--- src/rtl/pool2x2_stream.sv ---
// pool2x2_stream: streaming 2x2/stride-2 max/average pooling with argmax index,
// buffering only one partial pair per output column across the even/odd row pair.
module pool2x2_stream #(
    parameter int DW      = 16,
    parameter int OUT_DIM = 3,
    localparam int AW     = (OUT_DIM * OUT_DIM > 1) ? $clog2(OUT_DIM * OUT_DIM) : 1
) (
    input  logic          clk,
    input  logic          rst_n,
    input  logic          start,
    input  logic          mode,
    input  logic          in_valid,
    input  logic [DW-1:0] in_data,
    output logic          in_ready,
    output logic          out_valid,
    output logic [DW-1:0] out_data,
    output logic [1:0]    out_idx,
    output logic [AW-1:0] out_addr,
    input  logic          out_ready,
    output logic          busy,
    output logic          done
);
    localparam int IN_DIM = 2 * OUT_DIM;
    localparam int CW     = $clog2(IN_DIM);
    localparam int PW     = (OUT_DIM > 1) ? $clog2(OUT_DIM) : 1;
    localparam int LAST   = OUT_DIM * OUT_DIM - 1;

    typedef enum logic {IDLE, RUN} state_t;

    state_t        state_q, state_d;
    logic          mode_q, mode_d, px_done_q, px_done_d;
    logic [CW-1:0] row_q, row_d, col_q, col_d;
    logic [DW-1:0] a_q, a_d, c_q, c_d;
    logic [DW:0]   partial_q [OUT_DIM];
    logic [DW:0]   partial_d [OUT_DIM];
    logic          out_valid_q, out_valid_d, done_q, done_d;
    logic [DW-1:0] out_data_q, out_data_d;
    logic [1:0]    out_idx_q, out_idx_d;
    logic [AW-1:0] out_addr_q, out_addr_d;

    logic          in_fire, out_fire, last_col, last_row, last_out;
    logic [PW-1:0] pidx;
    logic [DW:0]   pair, part;
    logic [DW-1:0] mv1, mv;
    logic [1:0]    mi1, mi;
    logic [DW+1:0] sum;

    assign in_ready = (state_q == RUN) && !px_done_q && (!out_valid_q || out_ready);
    assign in_fire  = in_valid && in_ready;
    assign out_fire = out_valid_q && out_ready;
    assign last_col = col_q == CW'(IN_DIM - 1);
    assign last_row = row_q == CW'(IN_DIM - 1);
    assign last_out = out_addr_q == AW'(LAST);
    assign pidx     = PW'(col_q >> 1);
    assign part     = partial_q[pidx];

    // Partial word holds {idx, max} in max mode, or the (DW+1)-bit pair sum in avg mode
    assign pair = mode_q ? ({1'b0, a_q} + {1'b0, in_data})
                         : (in_data > a_q ? {1'b1, in_data} : {1'b0, a_q});
    assign mv1  = c_q > part[DW-1:0] ? c_q : part[DW-1:0];
    assign mi1  = c_q > part[DW-1:0] ? 2'd2 : {1'b0, part[DW]};
    assign mv   = in_data > mv1 ? in_data : mv1;
    assign mi   = in_data > mv1 ? 2'd3 : mi1;
    assign sum  = (DW+2)'(part) + (DW+2)'(c_q) + (DW+2)'(in_data);

    always_comb begin
        state_d     = state_q;
        mode_d      = mode_q;
        px_done_d   = px_done_q;
        row_d       = row_q;
        col_d       = col_q;
        a_d         = a_q;
        c_d         = c_q;
        partial_d   = partial_q;
        out_valid_d = out_valid_q;
        out_data_d  = out_data_q;
        out_idx_d   = out_idx_q;
        out_addr_d  = out_addr_q;
        done_d      = 1'b0;
        if (state_q == IDLE && start) begin
            state_d    = RUN;
            mode_d     = mode;
            px_done_d  = 1'b0;
            row_d      = '0;
            col_d      = '0;
            out_addr_d = '0;
        end
        if (in_fire) begin
            col_d     = last_col ? '0 : col_q + 1'b1;
            row_d     = last_col ? (last_row ? '0 : row_q + 1'b1) : row_q;
            px_done_d = last_col && last_row;
            if (!row_q[0] && !col_q[0]) a_d = in_data;
            if (!row_q[0] && col_q[0]) partial_d[pidx] = pair;
            if (row_q[0] && !col_q[0]) c_d = in_data;
        end
        if (out_fire) begin
            out_valid_d = 1'b0;
            out_addr_d  = last_out ? '0 : out_addr_q + 1'b1;
            state_d     = last_out ? IDLE : state_d;
            done_d      = last_out;
        end
        // A new result may load in the same cycle the previous one drains
        if (in_fire && row_q[0] && col_q[0]) begin
            out_valid_d = 1'b1;
            out_data_d  = mode_q ? sum[DW+1:2] : mv;
            out_idx_d   = mode_q ? 2'd0 : mi;
        end
    end

    always_ff @(posedge clk or negedge rst_n) begin
        if (!rst_n) begin
            state_q     <= IDLE;
            mode_q      <= 1'b0;
            px_done_q   <= 1'b0;
            row_q       <= '0;
            col_q       <= '0;
            a_q         <= '0;
            c_q         <= '0;
            for (int i = 0; i < OUT_DIM; i++) partial_q[i] <= '0;
            out_valid_q <= 1'b0;
            out_data_q  <= '0;
            out_idx_q   <= '0;
            out_addr_q  <= '0;
            done_q      <= 1'b0;
        end else begin
            state_q     <= state_d;
            mode_q      <= mode_d;
            px_done_q   <= px_done_d;
            row_q       <= row_d;
            col_q       <= col_d;
            a_q         <= a_d;
            c_q         <= c_d;
            partial_q   <= partial_d;
            out_valid_q <= out_valid_d;
            out_data_q  <= out_data_d;
            out_idx_q   <= out_idx_d;
            out_addr_q  <= out_addr_d;
            done_q      <= done_d;
        end
    end

    assign out_valid = out_valid_q;
    assign out_data  = out_data_q;
    assign out_idx   = out_idx_q;
    assign out_addr  = out_addr_q;
    assign busy      = state_q == RUN;
    assign done      = done_q;
endmodule

--- config.mk ---
export PLATFORM = asap7
export DESIGN_NAME = pool2x2_stream
export DESIGN_NICKNAME = d
export VERILOG_FILES = /design/src/rtl/pool2x2_stream.sv
export SDC_FILE = /design/constraint.sdc
export NUM_CORES = 1
export LEC_CHECK = 0
export BUFFER_PORTS_ARGS = -buffer_cell BUFx2_ASAP7_75t_R
export CAP_MARGIN = 10
export CORE_MARGIN = 1.5
export CORE_UTILIZATION = 54
export CORNER = WC
export DETAILED_ROUTE_END_ITERATION = 10
export GPL_ROUTABILITY_DRIVEN = 0
export PLACE_DENSITY = 0.76
export SYNTH_ARGS = -nofsm -noshare
export SYNTH_HDL_FRONTEND = slang
export SYNTH_SLANG_ARGS = --single-unit
--- constraint.sdc ---
# times in ps, capacitances in fF
create_clock -name clk -period 1860 [get_ports clk]
set_input_delay 93 -clock clk [delete_from_list [all_inputs] [get_ports clk]]
set_output_delay 93 -clock clk [all_outputs]
set_load 1 [all_outputs]
==> results.json, run 1 <==
{
  "status": "complete, no violations",
  "cp.required_ps": 1953,
  "slowest_delay_ps": 168,
  "worst-setup-path-type": "reg -> reg",
  "ant_nets": 0,
  "fin_crit_ps": 1486,
  "antennaDiodeCount": 0,
  "grt_util_all_layers_pct": 10.2,
  "maxSlewViolCount": 0,
  "final_cell_mix": "161 x AO21x1, 146 x INVx1, 116 x DFFASRHQNx1, 116 x TIEHIx1, 82 x NOR2x1",
  "viasPerCell": 7.78,
  "timing.rr.end": "out_data[15]",
  "synthFlopType": "DFFASRHQNx1",
  "tightest_slew_ps": 275,
  "die_h_microns": 19.4,
  "hold_path_class": "in -> async",
  "final.fill_count": 1382,
  "fin_hold_ws_ps": 8.22,
  "setup_viol": 0,
  "dp_hpwl_mm": 2.40,
  "startpoint": "col_q[2]",
  "critPathCapture": "out_data[15]",
  "grt_max_degree": 68,
  "crit_slowest_cell": "DFFASRHQNx1",
  "drt_wl_total_mm": 3.23,
  "rrSetupSlack_ps": 374,
  "cts_setup_buffers": 0,
  "grt_pass1_wl_mm": 5.09,
  "dp.cells": 1366,
  "fin_cells": 1400,
  "synth_seq_cells": 116,
  "core_sq_um": 265,
  "crit_path_frequent_cell": "MAJx2",
  "hold_viol": 0,
  "fp-row-count": 60,
  "grt_overflow": 0,
  "yosys_warnings": 1,
  "path_depth": 26,
  "cts-root-buf": "BUFx4",
  "crit_path_start_kind": "register",
  "worstPathArrival_ps": 1578,
  "dr.first_iter.drc_count": 222,
  "drc": 0,
  "dieWidth_microns": 19.4,
  "fin_skew_ps": 10.8,
  "io_buffers": 47,
  "clk_path_buf_depth": 2,
  "critPathBufInv": 5,
  "numCtsBuffers": 17,
  "rsz0062_at_grt": "false",
  "busiest_layer": "M2",
  "slew_headroom_pct": 14.1,
  "fmax_ghz": 0.673,
  "post_cts_resized": 0,
  "cts_tree": "built",
  "post-route-period-util_pct": 79.9,
  "m2_usage_pct": 26.4,
  "seq_area_frac_synth_pct": 30.2,
  "clk_latency_ps": 128,
  "grtUsagem4_pct": 2.77,
  "drive_gt1_share_pct": 29.9,
  "synthCells": 1161,
  "firstDrtPassIters": 4,
  "io-pin-count": 48,
  "cts_sinks": 116,
  "ys_types": 45,
  "via_count": 10900,
  "grt_pass1_vias": 9643,
  "synthArstFlopShare_pct": 100,
  "start_util_pct": 54.9,
  "h-tree-depth": 4,
  "rr_startpoint": "col_q[2]",
  "dieArea_sq_um": 377,
  "areaGrowthSynthToFinish_pct": 8.33,
  "clk_pin_slew_ps": 23,
  "synthesis.area_sq_um": 145,
  "timing.setup.tns_ps": 0,
  "nets": 1313,
  "mostFrequentLayoutCell": "AO21x1",
  "endpoint_kind": "register",
  "critPathMaxFanout": 22,
  "grt_use_m3_pct": 19.4,
  "cp_top_family": "adder cells",
  "reg2reg_depth": 26,
  "syn_area_per_cell_sq_um": 0.125,
  "drv_cap": 0,
  "wire_per_inst_microns": 2.31
}
[area by class of cell]
class,instances,area [sq um],area share [%]
multi-input cells,805,87.8,55.7
flip-flops and latches,116,44.0,27.9
inverters,149,6.56,4.17
tie cells,116,5.07,3.22
repair buffers,62,4.65,2.95
clock buffers,19,3.75,2.38
well taps,120,3.50,2.22
clock inverters,13,2.25,1.43
[worst min-delay path by stage]
stage	from	endpoint	slack [ps]	cells past startpoint
after global placement	out_idx[0]	out_idx[0]	83	1
after floorplan	rst_n	a_q[0]	65	0
after detailed placement	out_idx[0]	out_idx[0]	85	1
after CTS	out_ready	out_valid	7	3
after global routing	out_ready	out_valid	5	3
final	rst_n	out_idx[0]	8	1
[per-layer routing]
| metal | wire length [microns] | up-vias |
|---|---|---|
| M3 | 1520 | 768 |
| M7 | 0 | - |
| M5 | 40 | 0 |
| M6 | 0 | 0 |
| M2 | 1230 | 6093 |
| M4 | 438 | 51 |
| M1 | - | 3975 |
[sequential cells by signal, summed over array words and instances (netlist names)]
name / flops
px_done_q: 1
partial_q: 51
out_data: 16
done: 1
busy: 1
mode_q: 1
out_valid: 1
a_q: 16
col_q: 3
out_idx: 2
c_q: 16
row_q: 3
out_addr: 4
[logic make-up (layout without fill, tap and decap cells)]
| logic type | after synthesis | after routing | share of synthesized area, % |
|---|---|---|---|
| AOI/OAI and AO/OA | 307 | 307 | 22.7 |
| xor gates and xnor gates | 62 | 62 | 6.84 |
| adders and majority gates | 79 | 79 | 8.33 |
| buffers and inverters | 239 | 243 | 9.37 |
| DFF | 116 | 116 | 30.2 |
| other | 1 | 116 | 0.0301 |
| and+or+nand+nor | 357 | 357 | 22.5 |
[worst register-to-register path, stage by stage, from the launching register on]
cell	delay [ps]
DFFASRHQNx1	168
INVx1	159
AND2x2	90
AO21x1	50
INVx1	34
FAx1	78
AND2x2	42
MAJx2	37
MAJx2	39
FAx1	26
INVx1	26
FAx1	41
INVx1	32
FAx1	43
MAJx2	57
MAJx2	48
MAJx2	45
MAJx2	47
MAJx2	46
MAJx2	48
MAJx2	45
MAJx2	48
MAJx2	46
MAJx2	43
OR3x1	43
OA211x2	56
INVx1	16
[stage by stage]
stage | setup WS [ps] | utilization [%] | cell area [sq um]
after global routing | 329 | 59.4 | 158
after CTS | 386 | 59.4 | 158
final | 374 | 59.4 | 158
after global placement | 412 | 57.1 | 151
after detailed placement | 395 | 57.1 | 151
after floorplan | 630 | - | 150
[cells in the mapped netlist (all sizes together), types with 2 or more instances]
library cell | count | area (sq um)
AND2 | 78 | 6.82
AND3 | 38 | 3.32
AND4 | 34 | 3.47
AND5 | 5 | 0.583
AO21 | 161 | 14.1
AO211 | 3 | 0.700
AO22 | 2 | 0.262
AO221 | 13 | 1.90
AO31 | 2 | 0.467
AO32 | 7 | 0.816
AOI21 | 30 | 3.50
AOI22 | 2 | 0.292
AOI221 | 2 | 0.408
BUF | 90 | 7.07
DFFASRHQN | 116 | 44.0
FA | 24 | 4.90
INV | 149 | 6.55
MAJ | 55 | 7.22
NAND2 | 50 | 4.37
NAND3 | 2 | 0.321
NOR2 | 82 | 7.17
NOR3 | 5 | 0.802
OA21 | 20 | 2.04
OA211 | 36 | 4.20
OA22 | 4 | 0.583
OA221 | 2 | 0.467
OA31 | 3 | 0.656
OAI21 | 14 | 1.63
OAI22 | 3 | 0.437
OR2 | 11 | 0.962
OR3 | 37 | 3.35
OR4 | 13 | 1.33
OR5 | 2 | 0.233
XNOR2 | 35 | 5.61
XOR2 | 27 | 4.33
[timing repair]
item	in CTS	in global routing
hold buffers	2	0
endpoints found under the hold margin	2	0
endpoints found under the setup margin	0	0
Power of run 1 is not shown: default switching activity piles up to over one toggle a cycle in this logic, so the estimate is an artifact.
==> inputs of run 2 (changes only) <==
- ABC_AREA: default -> 1
- clock period: 1860 -> 1555 ps (I/O delays scaled with it)
==> run 2 against run 1 <==
  * Fmax up 13%
  * Register-to-register slack got worse by 130 ps
  * Synthesized cell count up 19%
  * Hold slack worse by 0.95 ps
  * Area after synthesis is 13% higher
  * Largest cell class unchanged
==> results.json, run 2 <==
{
  "synthesis.area_sq_um": 165,
  "dieArea_sq_um": 419,
  "synthArstFlopShare_pct": 100,
  "netlist.top_cell.by_area": "DFFASRHQNx1",
  "fin_hold_ws_ps": 7.26,
  "rsz0062_at_grt": "false",
  "hold_viol": 0,
  "rr_startpoint": "col_q[2]",
  "wl_m4_microns": 438,
  "switchingPower_uw": 47.8,
  "drt_wl_total_mm": 3.46,
  "grt_util_all_layers_pct": 10.3,
  "die_h_microns": 20.5,
  "holdCritStartpoint": "mode",
  "grt_pass1_wl_mm": 5.48,
  "drt-m2-wl_mm": 1.28,
  "io-pin-count": 48,
  "maxSlewViolCount": 0,
  "via_count": 11900,
  "synthCells": 1379,
  "antennaDiodeCount": 0,
  "firstDrtPassIters": 4,
  "startpoint": "col_q[2]",
  "comb_power_share_pct": 15.9,
  "cts_sinks": 116,
  "cts_setup_buffers": 0,
  "crit_path_start_kind": "register",
  "grt_overflow": 0,
  "synth_comb_area_leader": "simple AND/OR/NAND/NOR gates",
  "power_leakage_nw": 2060,
  "yosys-top-cells-count": "234 x INVx1, 178 x NOR2x1, 156 x NAND2x1, 126 x AOI21x1, 116 x DFFASRHQNx1",
  "grt_max_degree": 63,
  "synth-compound-area-share_pct": 27.8,
  "clk_pin_slew_ps": 22,
  "largest_register_ffs": 51,
  "fin_area_sq_um": 178,
  "tightest_slew_ps": 268,
  "ys_types": 42,
  "power.density_mw_per_mm2": 773,
  "h-tree-depth": 4,
  "intPower_uw": 87.6,
  "crit_chain": "BUFx2 -> INVx3 -> AND3x1 -> NOR2x1 -> NAND2x1 -> AOI21x1 -> AOI21x1 -> OAI21x1 -> AOI21x1 -> NOR2x2 -> NAND2x1 -> AOI21x1 -> NOR2x1 -> NOR2x1 -> NAND2x1 -> INVx1 -> NAND2x2 -> NOR2x2 -> INVx4 -> NAND2x1 -> AO21x1 -> OAI21x1",
  "synthFlopType": "DFFASRHQNx1",
  "core_sq_um": 301,
  "dpl_cell_area_sq_um": 172,
  "post-route-period-util_pct": 84.6,
  "hold_path_class": "in -> reg",
  "m3WireLength_mm": 1.66,
  "synthTopCellsByArea": "DFFASRHQNx1 27%, NOR2x1 9.4%, AOI21x1 8.9%, NAND2x1 8.3%, OAI21x1 6.4%",
  "synth_xor_area_share_pct": 2.92,
  "final_cell_mix": "234 x INVx1, 178 x NOR2x1, 156 x NAND2x1",
  "clk_latency_ps": 126,
  "clk_path_buf_depth": 2,
  "cts-root-buf": "BUFx4",
  "worst-setup-path-type": "reg -> reg",
  "fin_cells": 1656,
  "fin_crit_ps": 1316,
  "yosysMostFrequentCell": "INVx1",
  "fmax_ghz": 0.760,
  "dp.cells": 1620,
  "peakVddDrop_uv": 509,
  "ant_nets": 0,
  "mostFrequentLayoutCell": "INVx1",
  "drive_gt1_share_pct": 18.1,
  "dp_hpwl_mm": 2.77,
  "cts_tree": "built",
  "start_util_pct": 54.7,
  "setup_viol": 0,
  "worstPathArrival_ps": 1404,
  "yosys_warnings": 1,
  "numCtsBuffers": 17,
  "dr.first_iter.drc_count": 251,
  "fp-row-count": 64,
  "swShare_pct": 34.8,
  "critPathMaxFanout": 19,
  "crit_slowest_cell": "NOR2x2",
  "viasPerCell": 7.20,
  "fin_skew_ps": 8.80,
  "synth_seq_cells": 116,
  "pwr-share-seq_pct": 28.1,
  "drv_cap": 0,
  "grt_pass1_vias": 10700,
  "synth.top_cell.area_share_pct": 26.7,
  "dieWidth_microns": 20.5,
  "status": "complete, no violations",
  "slowest_delay_ps": 144,
  "synth_adder_area_share_pct": 3.37,
  "seq_area_frac_synth_pct": 26.7,
  "wire_per_inst_microns": 2.09,
  "syn_area_per_cell_sq_um": 0.120,
  "largest_register": "partial_q",
  "utilization_pct": 59.0,
  "areaGrowthSynthToFinish_pct": 7.73,
  "timing.setup.tns_ps": 0,
  "drc": 0,
  "io_buffers": 47,
  "nets": 1561,
  "synthSimpleGateAreaFrac_pct": 29.0,
  "cp.required_ps": 1643,
  "p_clk_share_pct": 56.1,
  "endpoint_kind": "register",
  "slew_headroom_pct": 16.3
}
## run 2: critical path, delay by kind of cell (launching register included)
family	cells	cell delay (ps)
flip-flops	1	106
AO/OA/AOI/OAI	7	284
AND/OR/NAND/NOR	11	590
buffers and inverters	4	276
## run 2: through the flow
step	worst slack [ps]	power, mW
CTS	255	0.138
detailed placement	264	0.0610
finish	239	0.137
global route	196	0.142
floorplan	487	0.0566
global placement	284	0.0609
## run 2: cell families (layout without fill, tap and decap cells)
| kind of cell | after synthesis | in the layout |
|---|---|---|
| xor gates and xnor gates | 30 | 30 |
| DFF | 116 | 116 |
| AOI/OAI and AO/OA | 410 | 410 |
| other | 1 | 116 |
| and+or+nand+nor | 486 | 486 |
| buffers and inverters | 307 | 341 |
| adders and majority gates | 29 | 29 |
## run 2: per-layer routing
layer	global-route usage (%)	share of wire, %	up-vias
M7	0	0	-
M6	0	0	0
M5	2.29	2.2	2
M4	2.84	13	55
M3	20.2	48	764
M2	25.0	37	6579
M1	-	-	4520
## run 2: layout make-up
type / count / area [sq um]
fillers: 1620 / 124
repair buffers: 65 / 4.86
flip-flops and latches: 116 / 44.0
clock buffers: 19 / 3.75
tie cells: 116 / 5.07
clock inverters: 13 / 1.22
multi-input cells: 955 / 104
inverters: 244 / 10.9
well taps: 128 / 3.73
## run 2: timing repair
action                    CTS  global route
hold endpoints to repair   63             1
resized for setup           0             0
hold buffers                3             1
## run 2: power groups by stage
stage	Combinational [mW]	Sequential, mW	Clock, mW
final	0.0218	0.0386	0.0771
after CTS	0.0217	0.0386	0.0777
after global placement	0.0215	0.0395	0
after floorplan	0.0172	0.0395	0
after detailed placement	0.0215	0.0395	0
after global routing	0.0228	0.0385	0.0803
## run 2: worst paths after layout
kind	cells after the start	slack [ps]	endpoint
setup / recovery	22	239	out_idx[1]
hold / removal	3	7	mode_q
setup reg to reg	22	239	out_idx[1]
hold reg to reg	1	83	out_idx[1]
max in group asynchronous	3	1352	partial_q[11]
min in group asynchronous	2	8	a_q[4]
Note: power is estimated with default switching activity, not from simulation.
==> inputs of run 3 (changes only) <==
- ABC_AREA: 1 -> 0
- clock period: 1555 -> 1320 ps (I/O delays scaled with it)
==> run 3 against run 2 <==
  * Final cell count is 15% lower
  * Sequential share of layout area is 3.2 points higher
  * Cell area is 11% lower
==> results.json, run 3 (synthesis gave the netlist of run 1 again) <==
{
  "status": "complete, no violations",
  "drv_cap": 0,
  "crit_path_frequent_cell": "MAJx2",
  "fin_hold_ws_ps": 4.19,
  "fin_skew_ps": 9.02,
  "drt_wl_total_mm": 3.23,
  "tightest_slew_ps": 233,
  "final_cell_mix": "161 x AO21x1, 146 x INVx1, 116 x DFFASRHQNx1, 116 x TIEHIx1, 82 x NOR2x1",
  "drive_gt1_share_pct": 30.5,
  "fp-row-count": 60,
  "cp_top_family": "adder cells",
  "io-pin-count": 48,
  "hold_path_class": "in -> reg",
  "antennaDiodeCount": 0,
  "numCtsBuffers": 17,
  "hold_viol": 0,
  "wl_m4_microns": 413,
  "fin_crit_ps": 1280,
  "post_cts_resized": 0,
  "clk_pin_slew_ps": 25,
  "firstDrtPassIters": 4,
  "largest_register_ffs": 51,
  "drc": 0,
  "grt_max_degree": 72,
  "timing.setup.tns_ps": 0,
  "endpoint_kind": "register",
  "crit_path_start_kind": "register",
  "wire_per_inst_microns": 2.29,
  "fmax_ghz": 0.781,
  "dieArea_sq_um": 377,
  "cts-root-buf": "BUFx4",
  "m3WireLength_mm": 1.53,
  "slew_headroom_pct": 27.2,
  "nets": 1324,
  "cts_tree": "built",
  "grt_pass1_wl_mm": 5.03,
  "clk_path_buf_depth": 2,
  "ant_nets": 0,
  "maxSlewViolCount": 0,
  "worst-setup-path-type": "reg -> reg",
  "cts_sinks": 116,
  "dp_hpwl_mm": 2.41,
  "grt_util_all_layers_pct": 10.1,
  "io_buffers": 47,
  "largest_register": "partial_q",
  "grt_overflow": 0,
  "utilization_pct": 59.4,
  "post-route-period-util_pct": 97.0,
  "dieWidth_microns": 19.4,
  "viasPerCell": 7.70,
  "core_sq_um": 265,
  "grt_pass1_vias": 9473,
  "die_h_microns": 19.4,
  "setup_viol": 0,
  "worstPathArrival_ps": 1372,
  "critPathBufInv": 5,
  "h-tree-depth": 4,
  "slowest_delay_ps": 112,
  "crit_slowest_cell": "DFFASRHQNx1",
  "cp.required_ps": 1412,
  "mostFrequentLayoutCell": "AO21x1",
  "dr.first_iter.drc_count": 332,
  "rsz0062_at_grt": "false",
  "critPathMaxFanout": 7,
  "areaGrowthSynthToFinish_pct": 8.35,
  "clk_latency_ps": 126,
  "start_util_pct": 54.9,
  "drt-m2-wl_mm": 1.24,
  "via_count": 10900
}
==> run 3: area by class of cell <==
type,instances,area (sq um)
clock buffer,19,3.65
clock inverter,12,1.60
fill,1423,108
inverter,149,6.56
multi-input combinational,805,87.8
sequential,116,44.0
tap,120,3.50
tie,116,5.07
timing repair buffer,73,5.42
==> run 3: metrics by stage <==
stage,std cells,cell area [sq um],setup WS [ps]
floorplan,1276,150,90.2
global placement,1371,152,72.4
detailed placement,1371,152,54.2
CTS,1409,157,45.3
global route,1410,158,1.58
finish,1410,158,39.7
==> run 3: worst paths after layout <==
| path | from | endpoint | slack, ps | depth (start not counted) |
|---|---|---|---|---|
| worst max-delay path | col_q[2] | out_data[15] | 40 | 26 |
| worst min register to register | partial_q[49] | partial_q[49] | 83 | 1 |
| worst max register to register | col_q[2] | out_data[15] | 40 | 26 |
| min in group asynchronous | rst_n | out_idx[0] | 5 | 2 |
| worst min-delay path | in_data[14] | a_q[14] | 4 | 2 |
| max in group asynchronous | rst_n | partial_q[9] | 1089 | 3 |
==> run 3: repair_timing <==
action,in CTS,in global routing
hold buffers,7,1
endpoints found under the hold margin,77,2
setup buffers,0,0
==> run 3: worst reg2reg max path, delay by kind of cell, from the launching register on <==
kind | cells | stage delay, ps
fa+ha+maj | 16 | 735
buf+inv | 5 | 154
simple gates | 3 | 142
flops | 1 | 112
compound gates | 2 | 105
==> run 3: routing by layer <==
layer / vias up / part of all wire [%] / global-route usage, %
M1: 3993 / - / -
M7: - / 0 / 0
M6: 0 / 0.15 / 0
M3: 703 / 47 / 19.5
M5: 2 / 1.1 / 1.55
M4: 45 / 13 / 3.08
M2: 6117 / 38 / 25.4
Power of run 3 is left out for the same reason.
